--- config.mk ---
export PLATFORM = asap7
export DESIGN_NAME = ising_run_ctrl
export DESIGN_NICKNAME = d
export VERILOG_FILES = /design/src/rtl/ising_ctrl_pkg.sv /design/src/rtl/ising_run_ctrl_spin_sync.sv /design/src/rtl/ising_run_ctrl.sv
export SDC_FILE = /design/constraint.sdc
export NUM_CORES = 1
export LEC_CHECK = 0
export BUFFER_PORTS_ARGS = -buffer_cell BUFx2_ASAP7_75t_R
export CAP_MARGIN = 5
export CORE_MARGIN = 1.5
export CORE_UTILIZATION = 45
export CORNER = BC
export DETAILED_ROUTE_END_ITERATION = 10
export MAX_ROUTING_LAYER = M5
export PLACE_DENSITY = 0.65
export SKIP_CTS_REPAIR_TIMING = 1
export SYNTH_ARGS = -nofsm -noshare
export SYNTH_HDL_FRONTEND = slang
export SYNTH_SLANG_ARGS = --single-unit
--- constraint.sdc ---
# times in ps, capacitances in fF
create_clock -name clk -period 490 [get_ports clk]
set_input_delay 73.5 -clock clk [delete_from_list [all_inputs] [get_ports clk]]
set_output_delay 73.5 -clock clk [all_outputs]
set_load 10 [all_outputs]
--- src/rtl/ising_ctrl_pkg.sv ---
// Shared types and constants for the Ising array run controller.
// Register map indices, CTRL bit positions and the run FSM state encoding.
package ising_ctrl_pkg;

  typedef enum logic [2:0] {
    IDLE,
    SETTLE,
    RUN,
    SYNC,
    DONE
  } state_e;

  localparam logic [1:0] REG_CTRL       = 2'd0;
  localparam logic [1:0] REG_STATUS     = 2'd1;
  localparam logic [1:0] REG_RUN_CYCLES = 2'd2;
  localparam logic [1:0] REG_RESULT     = 2'd3;

  localparam int CTRL_GO     = 0;
  localparam int CTRL_ABORT  = 1;
  localparam int CTRL_IRQ_EN = 2;

  localparam int SYNC_CYCLES = 2;

endpackage

--- src/rtl/ising_run_ctrl_spin_sync.sv ---
// Two-flop synchronizer bringing the asynchronous cell spin outputs
// into the controller clock domain.
module spin_sync #(
  parameter int W = 8
) (
  input  logic         clk,
  input  logic         rst,
  input  logic [W-1:0] d_i,
  output logic [W-1:0] q_o
);

  logic [W-1:0] meta_q;
  logic [W-1:0] sync_q;

  always_ff @(posedge clk) begin
    if (rst) begin
      meta_q <= '0;
      sync_q <= '0;
    end else begin
      meta_q <= d_i;
      sync_q <= meta_q;
    end
  end

  assign q_o = sync_q;

endmodule

--- src/rtl/ising_run_ctrl.sv ---
// Anneal run sequencer for the coupled-cell Ising array: settle, run, sync, capture.
// Optional `ISING_CTRL_IRQ_EN adds an irq output and CTRL IRQ_ENABLE bit.
module ising_run_ctrl
  import ising_ctrl_pkg::*;
#(
  parameter int NUM_SPINS     = 8,
  parameter int SETTLE_CYCLES = 4
) (
  input  logic                 clk,
  input  logic                 rst,
  input  logic                 wready,
  input  logic [3:0]           waddr,
  input  logic [31:0]          wdata,
  input  logic [3:0]           raddr,
  output logic [31:0]          rdata,
  input  logic [NUM_SPINS-1:0] spins_in,
  output logic                 ising_rstn,
  output logic                 start,
  output logic                 busy,
  output logic                 done
`ifdef ISING_CTRL_IRQ_EN
  ,
  output logic                 irq
`endif
);

  state_e                state_q, state_d;
  logic [31:0]           cnt_q, cnt_d;
  logic [31:0]           run_cycles_q;
  logic [31:0]           run_load;
  logic [NUM_SPINS-1:0]  result_q;
  logic [NUM_SPINS-1:0]  spins_sync;
  logic                  rstn_q, start_q, busy_q, done_q;
  logic                  irq_en_q;
  logic                  wr_ctrl, wr_run, go, abort, capture;
  logic                  unused_addr;

  assign unused_addr = ^{waddr[1:0], raddr[1:0]};

  spin_sync #(.W(NUM_SPINS)) u_sync (
    .clk (clk),
    .rst (rst),
    .d_i (spins_in),
    .q_o (spins_sync)
  );

  assign wr_ctrl  = wready && (waddr[3:2] == REG_CTRL);
  assign wr_run   = wready && (waddr[3:2] == REG_RUN_CYCLES);
  assign go       = wr_ctrl && wdata[CTRL_GO];
  assign abort    = wr_ctrl && wdata[CTRL_ABORT];
  assign run_load = (run_cycles_q == '0) ? 32'd1 : run_cycles_q;

  always_comb begin
    state_d = state_q;
    cnt_d   = cnt_q;
    capture = 1'b0;
    if (abort) begin
      state_d = IDLE;
    end else begin
      unique case (state_q)
        IDLE, DONE: begin
          if (go) begin
            state_d = SETTLE;
            cnt_d   = 32'(SETTLE_CYCLES);
          end
        end
        SETTLE: begin
          if (cnt_q == 32'd1) begin
            state_d = RUN;
            cnt_d   = run_load;
          end else begin
            cnt_d = cnt_q - 32'd1;
          end
        end
        RUN: begin
          if (cnt_q == 32'd1) begin
            state_d = SYNC;
            cnt_d   = 32'(SYNC_CYCLES);
          end else begin
            cnt_d = cnt_q - 32'd1;
          end
        end
        SYNC: begin
          if (cnt_q == 32'd1) begin
            state_d = DONE;
            capture = 1'b1;
          end else begin
            cnt_d = cnt_q - 32'd1;
          end
        end
        default: state_d = IDLE;
      endcase
    end
  end

  // Outputs are registered from the next state so they change with it.
  always_ff @(posedge clk) begin
    if (rst) begin
      state_q      <= IDLE;
      cnt_q        <= '0;
      run_cycles_q <= '0;
      result_q     <= '0;
      rstn_q       <= 1'b0;
      start_q      <= 1'b0;
      busy_q       <= 1'b0;
      done_q       <= 1'b0;
      irq_en_q     <= 1'b0;
    end else begin
      state_q <= state_d;
      cnt_q   <= cnt_d;
      rstn_q  <= state_d inside {SETTLE, RUN, SYNC};
      busy_q  <= state_d inside {SETTLE, RUN, SYNC};
      start_q <= state_d inside {RUN, SYNC};
      done_q  <= (state_d == DONE);
      if (wr_run) run_cycles_q <= wdata;
      if (capture) result_q <= spins_sync;
`ifdef ISING_CTRL_IRQ_EN
      if (wr_ctrl) irq_en_q <= wdata[CTRL_IRQ_EN];
`endif
    end
  end

`ifdef ISING_CTRL_IRQ_EN
  logic irq_q;

  always_ff @(posedge clk) begin
    if (rst) irq_q <= 1'b0;
    else     irq_q <= capture && !abort && irq_en_q;
  end

  assign irq = irq_q;
`endif

  always_comb begin
    rdata = '0;
    unique case (raddr[3:2])
      REG_CTRL:       rdata[CTRL_IRQ_EN] = irq_en_q;
      REG_STATUS:     rdata[1:0] = {done_q, busy_q};
      REG_RUN_CYCLES: rdata = run_cycles_q;
      REG_RESULT:     rdata[NUM_SPINS-1:0] = result_q;
      default:        rdata = '0;
    endcase
  end

  assign ising_rstn = rstn_q;
  assign start      = start_q;
  assign busy       = busy_q;
  assign done       = done_q;

endmodule

Word-level counts from Yosys, hierarchy flattened
Cells that the tools add are included.
- flip-flop bits (word level): 94
- input bits: 51
- output and inout port bits: 36
- logic and storage cells: 57
- add/sub/neg operators: 1
- equality and inequality tests: 15
- muxes and demuxes: 19
- bitwise gates (word level): 1
- reductions and logical operators: 12
- operators with widths (operator ; count):
    $mux W32 ; 5
    $pmux W32 S4 ; 1
    $eq A32 B1 Y1 const B ; 1
    $logic_not A32 Y1 ; 1
    $sub A32 B1 Y32 const B ; 1
    $mux W24 ; 1
    $mux W3 ; 5
    $eq A3 B2 Y1 const B ; 4
    $pmux W3 S4 ; 1
    $pmux W5 S2 ; 1
    $eq A2 B2 Y1 const B ; 3
    $eq A3 B1 Y1 const B ; 2
    $eq A3 B3 Y1 const B ; 2
    $pmux W2 S3 ; 1
    $logic_and A1 B1 Y1 ; 4
    $ne A2 B2 Y1 const B ; 2
    $reduce_and A4 Y1 ; 1
    $reduce_bool A4 Y1 ; 1
    $logic_not A3 Y1 ; 1
    $mux W1 ; 3
    $reduce_bool A3 Y1 ; 1
    $eq A2 B1 Y1 const B ; 1
    $logic_not A2 Y1 ; 1
    $pmux W1 S2 ; 1
    other kinds (3) ; 3

Depth between registers and ports, before layout
Gate-level depths: netlist of run 1.
- depth in word-level cells: 8
- mapped depth: 8

Modules after synthesis
From an unflattened synthesis of run 1, not the netlist that was laid out.
- cell total of the unflattened synthesis: 581
- area total of the unflattened synthesis: 73.498 sq um
- by module, submodules not included (module ; times used ; cells each ; area each (sq um) ; sequential area each (sq um)):
    ising_run_ctrl ; 1 ; 539 ; 66.208 ; 22.162
    spin_sync ; 1 ; 42 ; 7.290 ; 4.666

Worst setup path after synthesis of run 1
OpenSTA, ideal clock, no wires.
- path type: register -> register
- start: register cnt_q[20]
- end: register cnt_q[10]
- setup time: 15.2 ps
- data arrival time: 228.5 ps
- required time: 474.8 ps
- slack: 246.3 ps
- cell stages (with the launch flop): 8
- path buffers: 1
- clock period less this slack: 243.7 ps
- cell sequence: DFFHQNx1 AND4x2 AND5x1 AND3x1 AND4x2 BUFx6f AO221x1 AND3x2
- longest elaborated chain between the ends: 3
- elaborated cells between the ends (all ways): 6
- RTL lines (item ; RTL line ; text):
    start: declaration ; ising_run_ctrl.sv:28 ; logic [31:0] cnt_q, cnt_d;
    start signal: assignment ; ising_run_ctrl.sv:110 ; cnt_q <= cnt_d;
    $eq A32 B1 Y1 * ; ising_run_ctrl.sv:68, ising_run_ctrl.sv:76, ising_run_ctrl.sv:84 ;
    $mux W32 (tied with other cells) ; ising_run_ctrl.sv:76 ; if (cnt_q == 32'd1) begin
    $pmux W32 S4 / $reduce_and A4 Y1 (equally long branches) ; n/a ;
Every way passes the cells marked *; elsewhere a longest branch is shown, timed or not.
A chain may end at the register's enable or synchronous reset.

Worst setup path in the final report of run 1
- start: register cnt_q[22]
- end: register cnt_q[24]
- longest elaborated chain between the ends: 3
- elaborated cells between the ends (all ways): 8
- RTL lines (item ; RTL line ; text):
    $sub A32 B1 Y32 / $eq A32 B1 Y1 (equally long branches) ; n/a ;
    $mux W32 (tied with other cells) ; ising_run_ctrl.sv:84 ; if (cnt_q == 32'd1) begin
    $pmux W32 S4 / $reduce_and A4 Y1 (equally long branches) ; n/a ;
Parallel ways exist; a longest one is shown, timed or not. The select of a mux whose other input is x is not followed.

==> flow_summary.json, run 1 <==
{
  "cts.clk_slew.worst_paths_ps": 24,
  "max_slew.worst_pin.slew_ps": 234,
  "worst_slack_ps": 139,
  "track_usage_pct": 10.3,
  "routedLengthm2_microns": 634,
  "grt_pass1_wl_microns": 2480,
  "final_net_count": 669,
  "synthCells": 563,
  "yosys.area_share.adder_pct": 0,
  "dr_wl_m4_microns": 133,
  "synth_ff_type": "DFFHQNx1",
  "vias_per_cell": 7.62,
  "crit_path_start": "cnt_q[22]",
  "cts.sinks": 92,
  "synth_comb_area_leader": "simple AND/OR/NAND/NOR gates",
  "syn_nets": 614,
  "place_area_sq_um": 77.1,
  "yosysWarnings": 1,
  "path_max_fanout": 31,
  "ir_drop_uv": 2130,
  "synthXorXnorAreaFrac_pct": 3.36,
  "rsz0062_at_grt": "false",
  "finalMaxSlewViolations": 0,
  "io_pins": 87,
  "place_hpwl_microns": 1180,
  "rr_endpoint": "cnt_q[24]",
  "numCtsBuffers": 9,
  "maxCapViolCount": 0,
  "die_area_sq_um": 244,
  "synth.largest_area_cell": "DFFHQNx1",
  "power.total_uw": 679,
  "crit_required_ps": 539,
  "hold_path_class": "input pin to register",
  "crit_type": "register to register",
  "grt_pass1_vias": 4946,
  "tritoncts": "built",
  "fmax_mhz": 2850,
  "yosys-top-cells-area": "DFFHQNx1 (37%), NAND2x1 (9.9%), OA211x2 (8.0%)",
  "synthSimpleGateAreaFrac_pct": 29.0,
  "gr-total-overflow": 0,
  "globalRoutem2Util_pct": 18.1,
  "endpoint_kind": "register",
  "final_util_pct": 51.0,
  "arrival_ps": 400,
  "die_y_microns": 15.6,
  "fin_area_sq_um": 79.6,
  "yosysTopAreaCellShare_pct": 37.4,
  "via_count": 5447,
  "start_util_pct": 45.8,
  "ff2ff_setup_slack_ps": 139,
  "root_buffer": "BUFx4",
  "netlist_area_sq_um": 71.6,
  "fin_tns_setup_ps": 0,
  "use_m3_pct": 15.3,
  "skew_ps": 4.32,
  "h-tree-depth": 3,
  "worst_hold_slack_ps": 31.4,
  "seq_area_sq_um": 26.8,
  "grt_max_degree": 65,
  "power.leakage_nw": 51.5,
  "avgRoutedWirePerCell_microns": 2.25,
  "place_ws_ps": 137,
  "first_pass_iters": 4,
  "grt_util_m4_pct": 2.26,
  "ant_nets": 0,
  "cts_buffer_depth": 2,
  "num-fill-cells": 820,
  "synth_compound_area_share_pct": 21.2,
  "async_reset_ff_share_pct": 0,
  "grt-busiest-layer": "M2",
  "slew_headroom_pct": 26.9,
  "die_x_microns": 15.6,
  "post-route-period-util_pct": 71.5,
  "worstSkewPairLatency_ps": 51,
  "reg2reg_from": "cnt_q[22]",
  "synth-seq-cells": 92,
  "placedCellCount": 699,
  "finalCriticalPeriod_ps": 351,
  "final_hold_viol_count": 0,
  "status": "finished, final reports clean",
  "multi_input_area_sq_um": 38.3,
  "core-area_sq_um": 156,
  "ys_seq_area_share_pct": 37.4,
  "instances_no_fill": 715,
  "num_rows": 46,
  "routed-wl-m3_microns": 764,
  "drive_above_1_share_pct": 35.2,
  "drt_iter0_markers": 165,
  "cp-endpoint": "cnt_q[24]",
  "antennaDiodeCount": 0,
  "area_growth_pct": 11.1,
  "yosysUniqueCellTypes": 34,
  "powerDensity_nw_per_um2": 8530,
  "start_kind": "register",
  "drc": 0,
  "syn_avg_cell_area_sq_um": 0.127,
  "io_buffers": 82,
  "setup_viol": 0,
  "r2r_cells": 6,
  "wl_microns": 1610,
  "place.gp.congestion": 0.589
}
sequential cells by signal, summed over array words and instances (netlist names):
register	flops
cnt_q	32
run_cycles_q	32
result_q	8
u_sync.meta_q	8
u_sync.q_o	8
state_q	3
busy	1
cell families after synthesis:
| family | Yosys count |
|---|---|
| buf+inv | 106 |
| xor+xnor | 15 |
| flops | 92 |
| compound gates | 129 |
| simple gates | 221 |
power breakdown:
group | leakage (nW) | internal (mW) | total, mW | switching (mW)
Combinational | 34.7 | 0.0840 | 0.167 | 0.0834
Clock | 1.76 | 0.0843 | 0.204 | 0.119
Sequential | 15.0 | 0.295 | 0.308 | 0.0131
Total | 51.5 | 0.463 | 0.679 | 0.216
worst min-delay path by stage:
stage	slack, ps	cells past startpoint	endpoint	start
after CTS	29	2	u_sync.meta_q[2]	spins_in[2]
after detailed placement	33	1	u_sync.q_o[5]	u_sync.meta_q[5]
after global routing	28	2	u_sync.meta_q[3]	spins_in[3]
final	31	2	u_sync.meta_q[2]	spins_in[2]
after global placement	33	1	u_sync.q_o[4]	u_sync.meta_q[4]
after floorplan	33	1	u_sync.q_o[0]	u_sync.meta_q[0]
layer usage:
layer	part of all wire, %	up-vias
M3	47	344
M4	8.3	72
M1	-	2110
M7	0	-
M5	4.7	0
M6	0	0
M2	39	2921
synth_stat cells, drive strengths merged (2+ instances only):
| cell type | count |
|---|---|
| AND2 | 26 |
| AND3 | 53 |
| AND4 | 25 |
| AND5 | 8 |
| AO21 | 24 |
| AO221 | 15 |
| AO32 | 31 |
| AOI211 | 2 |
| BUF | 42 |
| DFFHQN | 92 |
| INV | 64 |
| NAND2 | 81 |
| NAND3 | 3 |
| NOR2 | 18 |
| OA21 | 2 |
| OA211 | 49 |
| OR2 | 2 |
| OR3 | 3 |
| OR4 | 2 |
| XNOR2 | 15 |
cell type report:
| type | count | area share (%) |
|---|---|---|
| clock inverter | 6 | 1.45 |
| multi-input combinational | 365 | 48.2 |
| sequential | 92 | 33.7 |
| clock buffer | 10 | 1.70 |
| inverter | 64 | 3.53 |
| timing repair buffer | 86 | 8.09 |
| tap | 92 | 3.37 |
layout by cell type, fill, tap and decap left out, types with 11 or more instances in the layout:
cell and n:
AND2x2 26, AND3x1 42, AND3x2 11, AND4x1 20
AO21x1 24, AO221x1 15, AO32x1 30, BUFx2 82
DFFHQNx1 92, INVx1 63, NAND2x1 81, NOR2x1 18
OA211x2 49, XNOR2x2 15
critical path, cell delays in order, from the launching register on:
cell and delay, ps:
DFFHQNx1 57, AND5x2 36, AND4x2 36, NAND3x1 16
OAI21x1 78, NOR2x1 74, AO32x1 42
Power figures use the tool's default switching activity.
==> run 2, diff against run 1 <==
Clock period 490 ps to 334 ps, I/O delays scaled along.
==> run 2 against run 1 <==
  * Final area grew 0.18%
  * Non-clock buffer count grew 2
  * Maximum frequency grew 28%
  * Cell count grew 0.28%
==> flow_summary.json, run 2 (synthesis results as in run 1) <==
{
  "start_util_pct": 45.8,
  "path_max_fanout": 17,
  "final_net_count": 671,
  "skew_ps": 5.37,
  "track_usage_pct": 10.1,
  "ir_drop_uv": 3830,
  "rsz0062_at_grt": "false",
  "powerDensity_nw_per_um2": 12700,
  "die_x_microns": 15.6,
  "grt_pass1_vias": 4861,
  "dr.max_layer_used": "M5",
  "cts_buffer_depth": 2,
  "num_rows": 46,
  "grt_max_degree": 81,
  "fmax_mhz": 3650,
  "hp-start": "spins_in[2]",
  "maxCapViolCount": 0,
  "antennaDiodeCount": 0,
  "slew_headroom_pct": 67.0,
  "start_kind": "register",
  "io_pins": 87,
  "io_buffers": 82,
  "fin_area_sq_um": 79.8,
  "h-tree-depth": 3,
  "finalCriticalPeriod_ps": 274,
  "finalMaxSlewViolations": 0,
  "die_y_microns": 15.6,
  "routedLengthm2_microns": 615,
  "worst_slack_ps": 59.9,
  "drc": 0,
  "critical_path.max_stage_delay_ps": 57,
  "numCtsBuffers": 9,
  "top_regs": "cnt_q (32), run_cycles_q (32)",
  "dr_wl_m4_microns": 146,
  "drt_iter0_markers": 218,
  "power.total_mw": 1.01,
  "power.leakage_nw": 52.0,
  "min_path_cells": 2,
  "wl_microns": 1620,
  "via_count": 5527,
  "cp_slowest_cell": "DFFHQNx1",
  "hold_path_class": "input pin to register",
  "cts.clk_slew.worst_paths_ps": 23,
  "arrival_ps": 323,
  "r2r_cells": 7,
  "status": "finished, final reports clean",
  "cts.sinks": 92,
  "ff2ff_setup_slack_ps": 60,
  "path_delay_family": "simple AND/OR/NAND/NOR gates",
  "worstSkewPairLatency_ps": 52,
  "ant_nets": 0,
  "cp_num_cells": 7,
  "post-route-period-util_pct": 82.1,
  "num-fill-cells": 789,
  "tritoncts": "built",
  "grt_pass1_wl_microns": 2440,
  "final_common_cell": "DFFHQNx1",
  "place_hpwl_microns": 1170,
  "endpoint_kind": "register",
  "rr_endpoint": "cnt_q[24]",
  "reg2reg_from": "cnt_q[22]",
  "fin_tns_setup_ps": 0,
  "routed-wl-m3_microns": 779,
  "crit_type": "register to register",
  "avgRoutedWirePerCell_microns": 2.26,
  "die_area_sq_um": 244,
  "core-area_sq_um": 156,
  "vias_per_cell": 7.71,
  "drive_above_1_share_pct": 35.4,
  "final_cell_mix": "DFFHQNx1 (92), BUFx2 (83), NAND2x1 (81), INVx1 (63), OA211x2 (49)",
  "area_growth_pct": 11.3,
  "crit_path_cell_trace": "AND5x2, AND4x2, NAND3x1, OAI21x1, BUFx3, NOR2x1, AO32x1",
  "final_hold_viol_count": 0,
  "gr-total-overflow": 0,
  "place_area_sq_um": 77.3,
  "crit_required_ps": 382,
  "first_pass_iters": 4,
  "setup_viol": 0,
  "place.gp.congestion": 0.599,
  "crit_buf_inv": 1,
  "whs_endpoint": "u_sync.meta_q[2]",
  "place_ws_ps": 58.0,
  "root_buffer": "BUFx4",
  "max_slew.worst_pin.slew_ps": 106
}
## run 2: changes by cell type in the layout (fill, tap and decap cells not counted), sizes merged
cell / change
CKINVDC: -1
BUF: +4
INV: -1
## run 2: metal layers
metal / up-vias / global-route usage [%]
M1: 2114 / -
M2: 2950 / 17.5
M3: 386 / 15.2
M4: 77 / 2.16
M5: 0 / 2.92
M6: 0 / -
M7: - / -
## run 2: final cells by class
| cell class | count | area (sq um) | share of cell area, % |
|---|---|---|---|
| flip-flops and latches | 92 | 26.8 | 33.6 |
| repair buffers | 88 | 6.62 | 8.30 |
| clock inverters | 4 | 0.612 | 0.768 |
| clock buffers | 12 | 1.87 | 2.34 |
| well taps | 92 | 2.68 | 3.36 |
| inverters | 64 | 2.81 | 3.53 |
| multi-input cells | 365 | 38.3 | 48.1 |
## run 2: worst max-delay path by stage
stage,slack (ps),startpoint,to
floorplan,90,cnt_q[20],cnt_q[10]
global placement,59,cnt_q[22],cnt_q[24]
detailed placement,58,cnt_q[22],cnt_q[25]
CTS,61,cnt_q[22],cnt_q[25]
global route,52,cnt_q[22],cnt_q[26]
finish,60,cnt_q[22],cnt_q[24]
## run 2: report_power, final
group / leakage [nW] / switching [mW] / internal (mW)
Sequential: 15.0 / 0.0192 / 0.433
Combinational: 35.0 / 0.122 / 0.121
Clock: 1.96 / 0.160 / 0.158
Total: 52.0 / 0.301 / 0.711
## run 2: stage by stage
stage / util, % / instances / hold slack, ps
after global placement: 49.5 / 701 / 32.9
after floorplan: - / 563 / 32.8
after global routing: 51.0 / 717 / 6.52
after CTS: 51.0 / 717 / 7.38
after detailed placement: 49.5 / 701 / 33.3
final: 51.0 / 717 / 8.80
==> run 3, diff against run 2 <==
Settings changed: ABC_AREA set to 1, PLACE_DENSITY 0.65 to 0.67.
Clock period 334 ps to 250 ps, I/O delays scaled along.
==> run 3 against run 2 <==
  * Non-clock buffer count increased by 52
  * Cell count increased by 28%
  * Critical path depth increased by 4
  * First-iteration DRC count decreased by 58%
  * Sequential share of layout area decreased by 6.8 points
  * Maximum frequency increased by 12%
  * Critical endpoint is now cnt_q[10]
  * Highest routed layer unchanged
==> flow_summary.json, run 3 <==
{
  "status": "finished, final reports clean",
  "r2r_cells": 11,
  "post-route-period-util_pct": 97.9,
  "finalCriticalPeriod_ps": 245,
  "hp-start": "spins_in[5]",
  "seq_area_sq_um": 26.9,
  "tritoncts": "built",
  "pwr-share-clk_pct": 31.2,
  "ir_drop_uv": 3780,
  "power.leakage_nw": 68.4,
  "final_net_count": 863,
  "yosysWarnings": 1,
  "die_x_microns": 16.9,
  "switching_power_uw": 418,
  "num_rows": 50,
  "max_slew.worst_pin.slew_ps": 79.7,
  "place.gp.congestion": 0.623,
  "routedLengthm2_microns": 684,
  "top_regs": "cnt_q (32), run_cycles_q (32)",
  "worstSkewPairLatency_ps": 52,
  "dr.max_layer_used": "M5",
  "drt_iter0_markers": 92,
  "rr_endpoint": "cnt_q[10]",
  "cts.clk_slew.worst_paths_ps": 25,
  "finalMaxSlewViolations": 0,
  "start_kind": "register",
  "avgRoutedWirePerCell_microns": 2.00,
  "pwr-share-comb_pct": 22.9,
  "synth_common_cells": "INVx1 (100), NAND2x1 (95), DFFHQNx1 (92)",
  "grt_max_degree": 33,
  "final_cell_mix": "INVx1 (100), NAND2x1 (94), DFFHQNx1 (90), BUFx2 (90), NOR2x1 (59)",
  "core-area_sq_um": 187,
  "final_hold_viol_count": 0,
  "area_growth_pct": 15.7,
  "root_buffer": "BUFx4",
  "place_hpwl_microns": 1410,
  "maxCapViolCount": 0,
  "syn_avg_cell_area_sq_um": 0.124,
  "yosysMostFrequentCell": "INVx1",
  "powerDensity_nw_per_um2": 12800,
  "final_common_cell": "INVx1",
  "synth_ff_type": "DFFHQNx1",
  "drive_above_1_share_pct": 36.2,
  "synthCells": 699,
  "h-tree-depth": 3,
  "cts_buffer_depth": 2,
  "die_area_sq_um": 284,
  "min_path_cells": 3,
  "yosysTopAreaCellShare_pct": 31.1,
  "numCtsBuffers": 9,
  "syn_nets": 750,
  "final_util_pct": 53.5,
  "crit_type": "register to register",
  "reg2reg_from": "cnt_q[29]",
  "ys_seq_area_share_pct": 31.1,
  "vias_per_cell": 6.75,
  "slew_headroom_pct": 75.1,
  "synth-seq-cells": 92,
  "power.total_mw": 1.28,
  "ff2ff_setup_slack_ps": 5,
  "track_usage_pct": 10.2,
  "setup_viol": 0,
  "io_pins": 87,
  "fmax_mhz": 4090,
  "yosys-top-cells-area": "DFFHQNx1 (31%), NAND2x1 (9.6%), NAND2x2 (6.4%)",
  "path_max_fanout": 11,
  "via_count": 6188,
  "multi_input_area_sq_um": 51.3,
  "wl_microns": 1840,
  "whs_endpoint": "u_sync.meta_q[5]",
  "dr_wl_m4_microns": 114,
  "start_util_pct": 46.3,
  "ant_nets": 0,
  "io_buffers": 82,
  "endpoint_kind": "register",
  "internal_power_uw": 860,
  "drc": 0,
  "netlist_area_sq_um": 86.4,
  "grt_pass1_wl_microns": 2890,
  "num-fill-cells": 960,
  "async_reset_ff_share_pct": 0,
  "seq_power_share_pct": 45.9,
  "first_pass_iters": 4,
  "hold_path_class": "input pin to register",
  "crit_required_ps": 288,
  "yosysUniqueCellTypes": 33,
  "arrival_ps": 283,
  "synth.largest_area_cell": "DFFHQNx1",
  "cts.sinks": 92,
  "sw_frac_of_total_pct": 32.7,
  "skew_ps": 5.16,
  "gr-total-overflow": 0,
  "routed-wl-m3_microns": 932,
  "grt_pass1_vias": 6030,
  "antennaDiodeCount": 0,
  "die_y_microns": 16.9
}
==> run 3: cell count changes after synthesis, moves of 18 or more <==
cell / change
NOR2x1: +41
OR4x1: +31
AND4x1: -18
OAI21x1: +26
AOI21x1: +36
INVx1: +37
AO32x1: -30
NAND2x2: +38
XOR2x2: +22
==> run 3: worst max-delay path: stages (launching register included) <==
cell and delay [ps]:
DFFHQNx1 50, NAND2x2 20, NOR2x2 13, NAND2x2 12, NOR2x2 14, NAND2x2 18, AND2x4 17, NOR2x2 12
AOI21x1 20, BUFx3 27, NAND2x1 11, AOI21x1 10
==> run 3: layout make-up <==
cell class / count / share of cell area, %
clock buffers: 10 / 1.36
clock inverters: 6 / 1.31
inverters: 103 / 4.61
multi-input cells: 466 / 51.3
flip-flops and latches: 92 / 26.9
well taps: 100 / 2.92
repair buffers: 140 / 11.6
==> run 3: how the worst max path moves through the flow <==
stage	from	endpoint	cells after the start
after floorplan	cnt_q[10]	cnt_q[2]	12
after global placement	cnt_q[9]	cnt_q[2]	12
after detailed placement	cnt_q[9]	cnt_q[2]	12
after CTS	cnt_q[9]	cnt_q[3]	11
after global routing	cnt_q[0]	cnt_q[30]	10
final	cnt_q[29]	cnt_q[10]	11
==> run 3: power by group through the flow <==
stage	combinational (mW)	clock (mW)	sequential, mW
detailed placement	0.282	0	0.609
CTS	0.283	0.402	0.587
finish	0.293	0.398	0.587
global placement	0.280	0	0.609
global route	0.305	0.419	0.588
floorplan	0.240	0	0.608
==> run 3: metrics by stage <==
stage	hold WS, ps	instances	setup TNS, ps	setup WS (ps)	cell area (sq um)
final	6.83	917	0	5.29	99.9
after global routing	3.42	917	-0.837	-0.347	99.9
after CTS	-5.80	891	-97.0	-6.27	97.3
after detailed placement	33.1	875	-14.5	-3.01	94.6
after global placement	33.0	875	-2.07	-2.06	94.6
after floorplan	32.7	699	0	0.817	86.4
==> run 3: cells by family after synthesis <==
logic type | count (synthesis) | synth area share, %
and+or+nand+nor | 305 | 36.0
DFF | 92 | 31.1
buffers and inverters | 141 | 9.66
xor gates and xnor gates | 23 | 4.27
AOI/OAI and AO/OA | 138 | 19.0
==> run 3: routing by layer <==
layer / track usage, % / vias up
M2: 16.7 / 3331
M6: - / 0
M3: 16.4 / 275
M7: - / -
M1: - / 2495
M5: 2.98 / 0
M4: 1.68 / 87
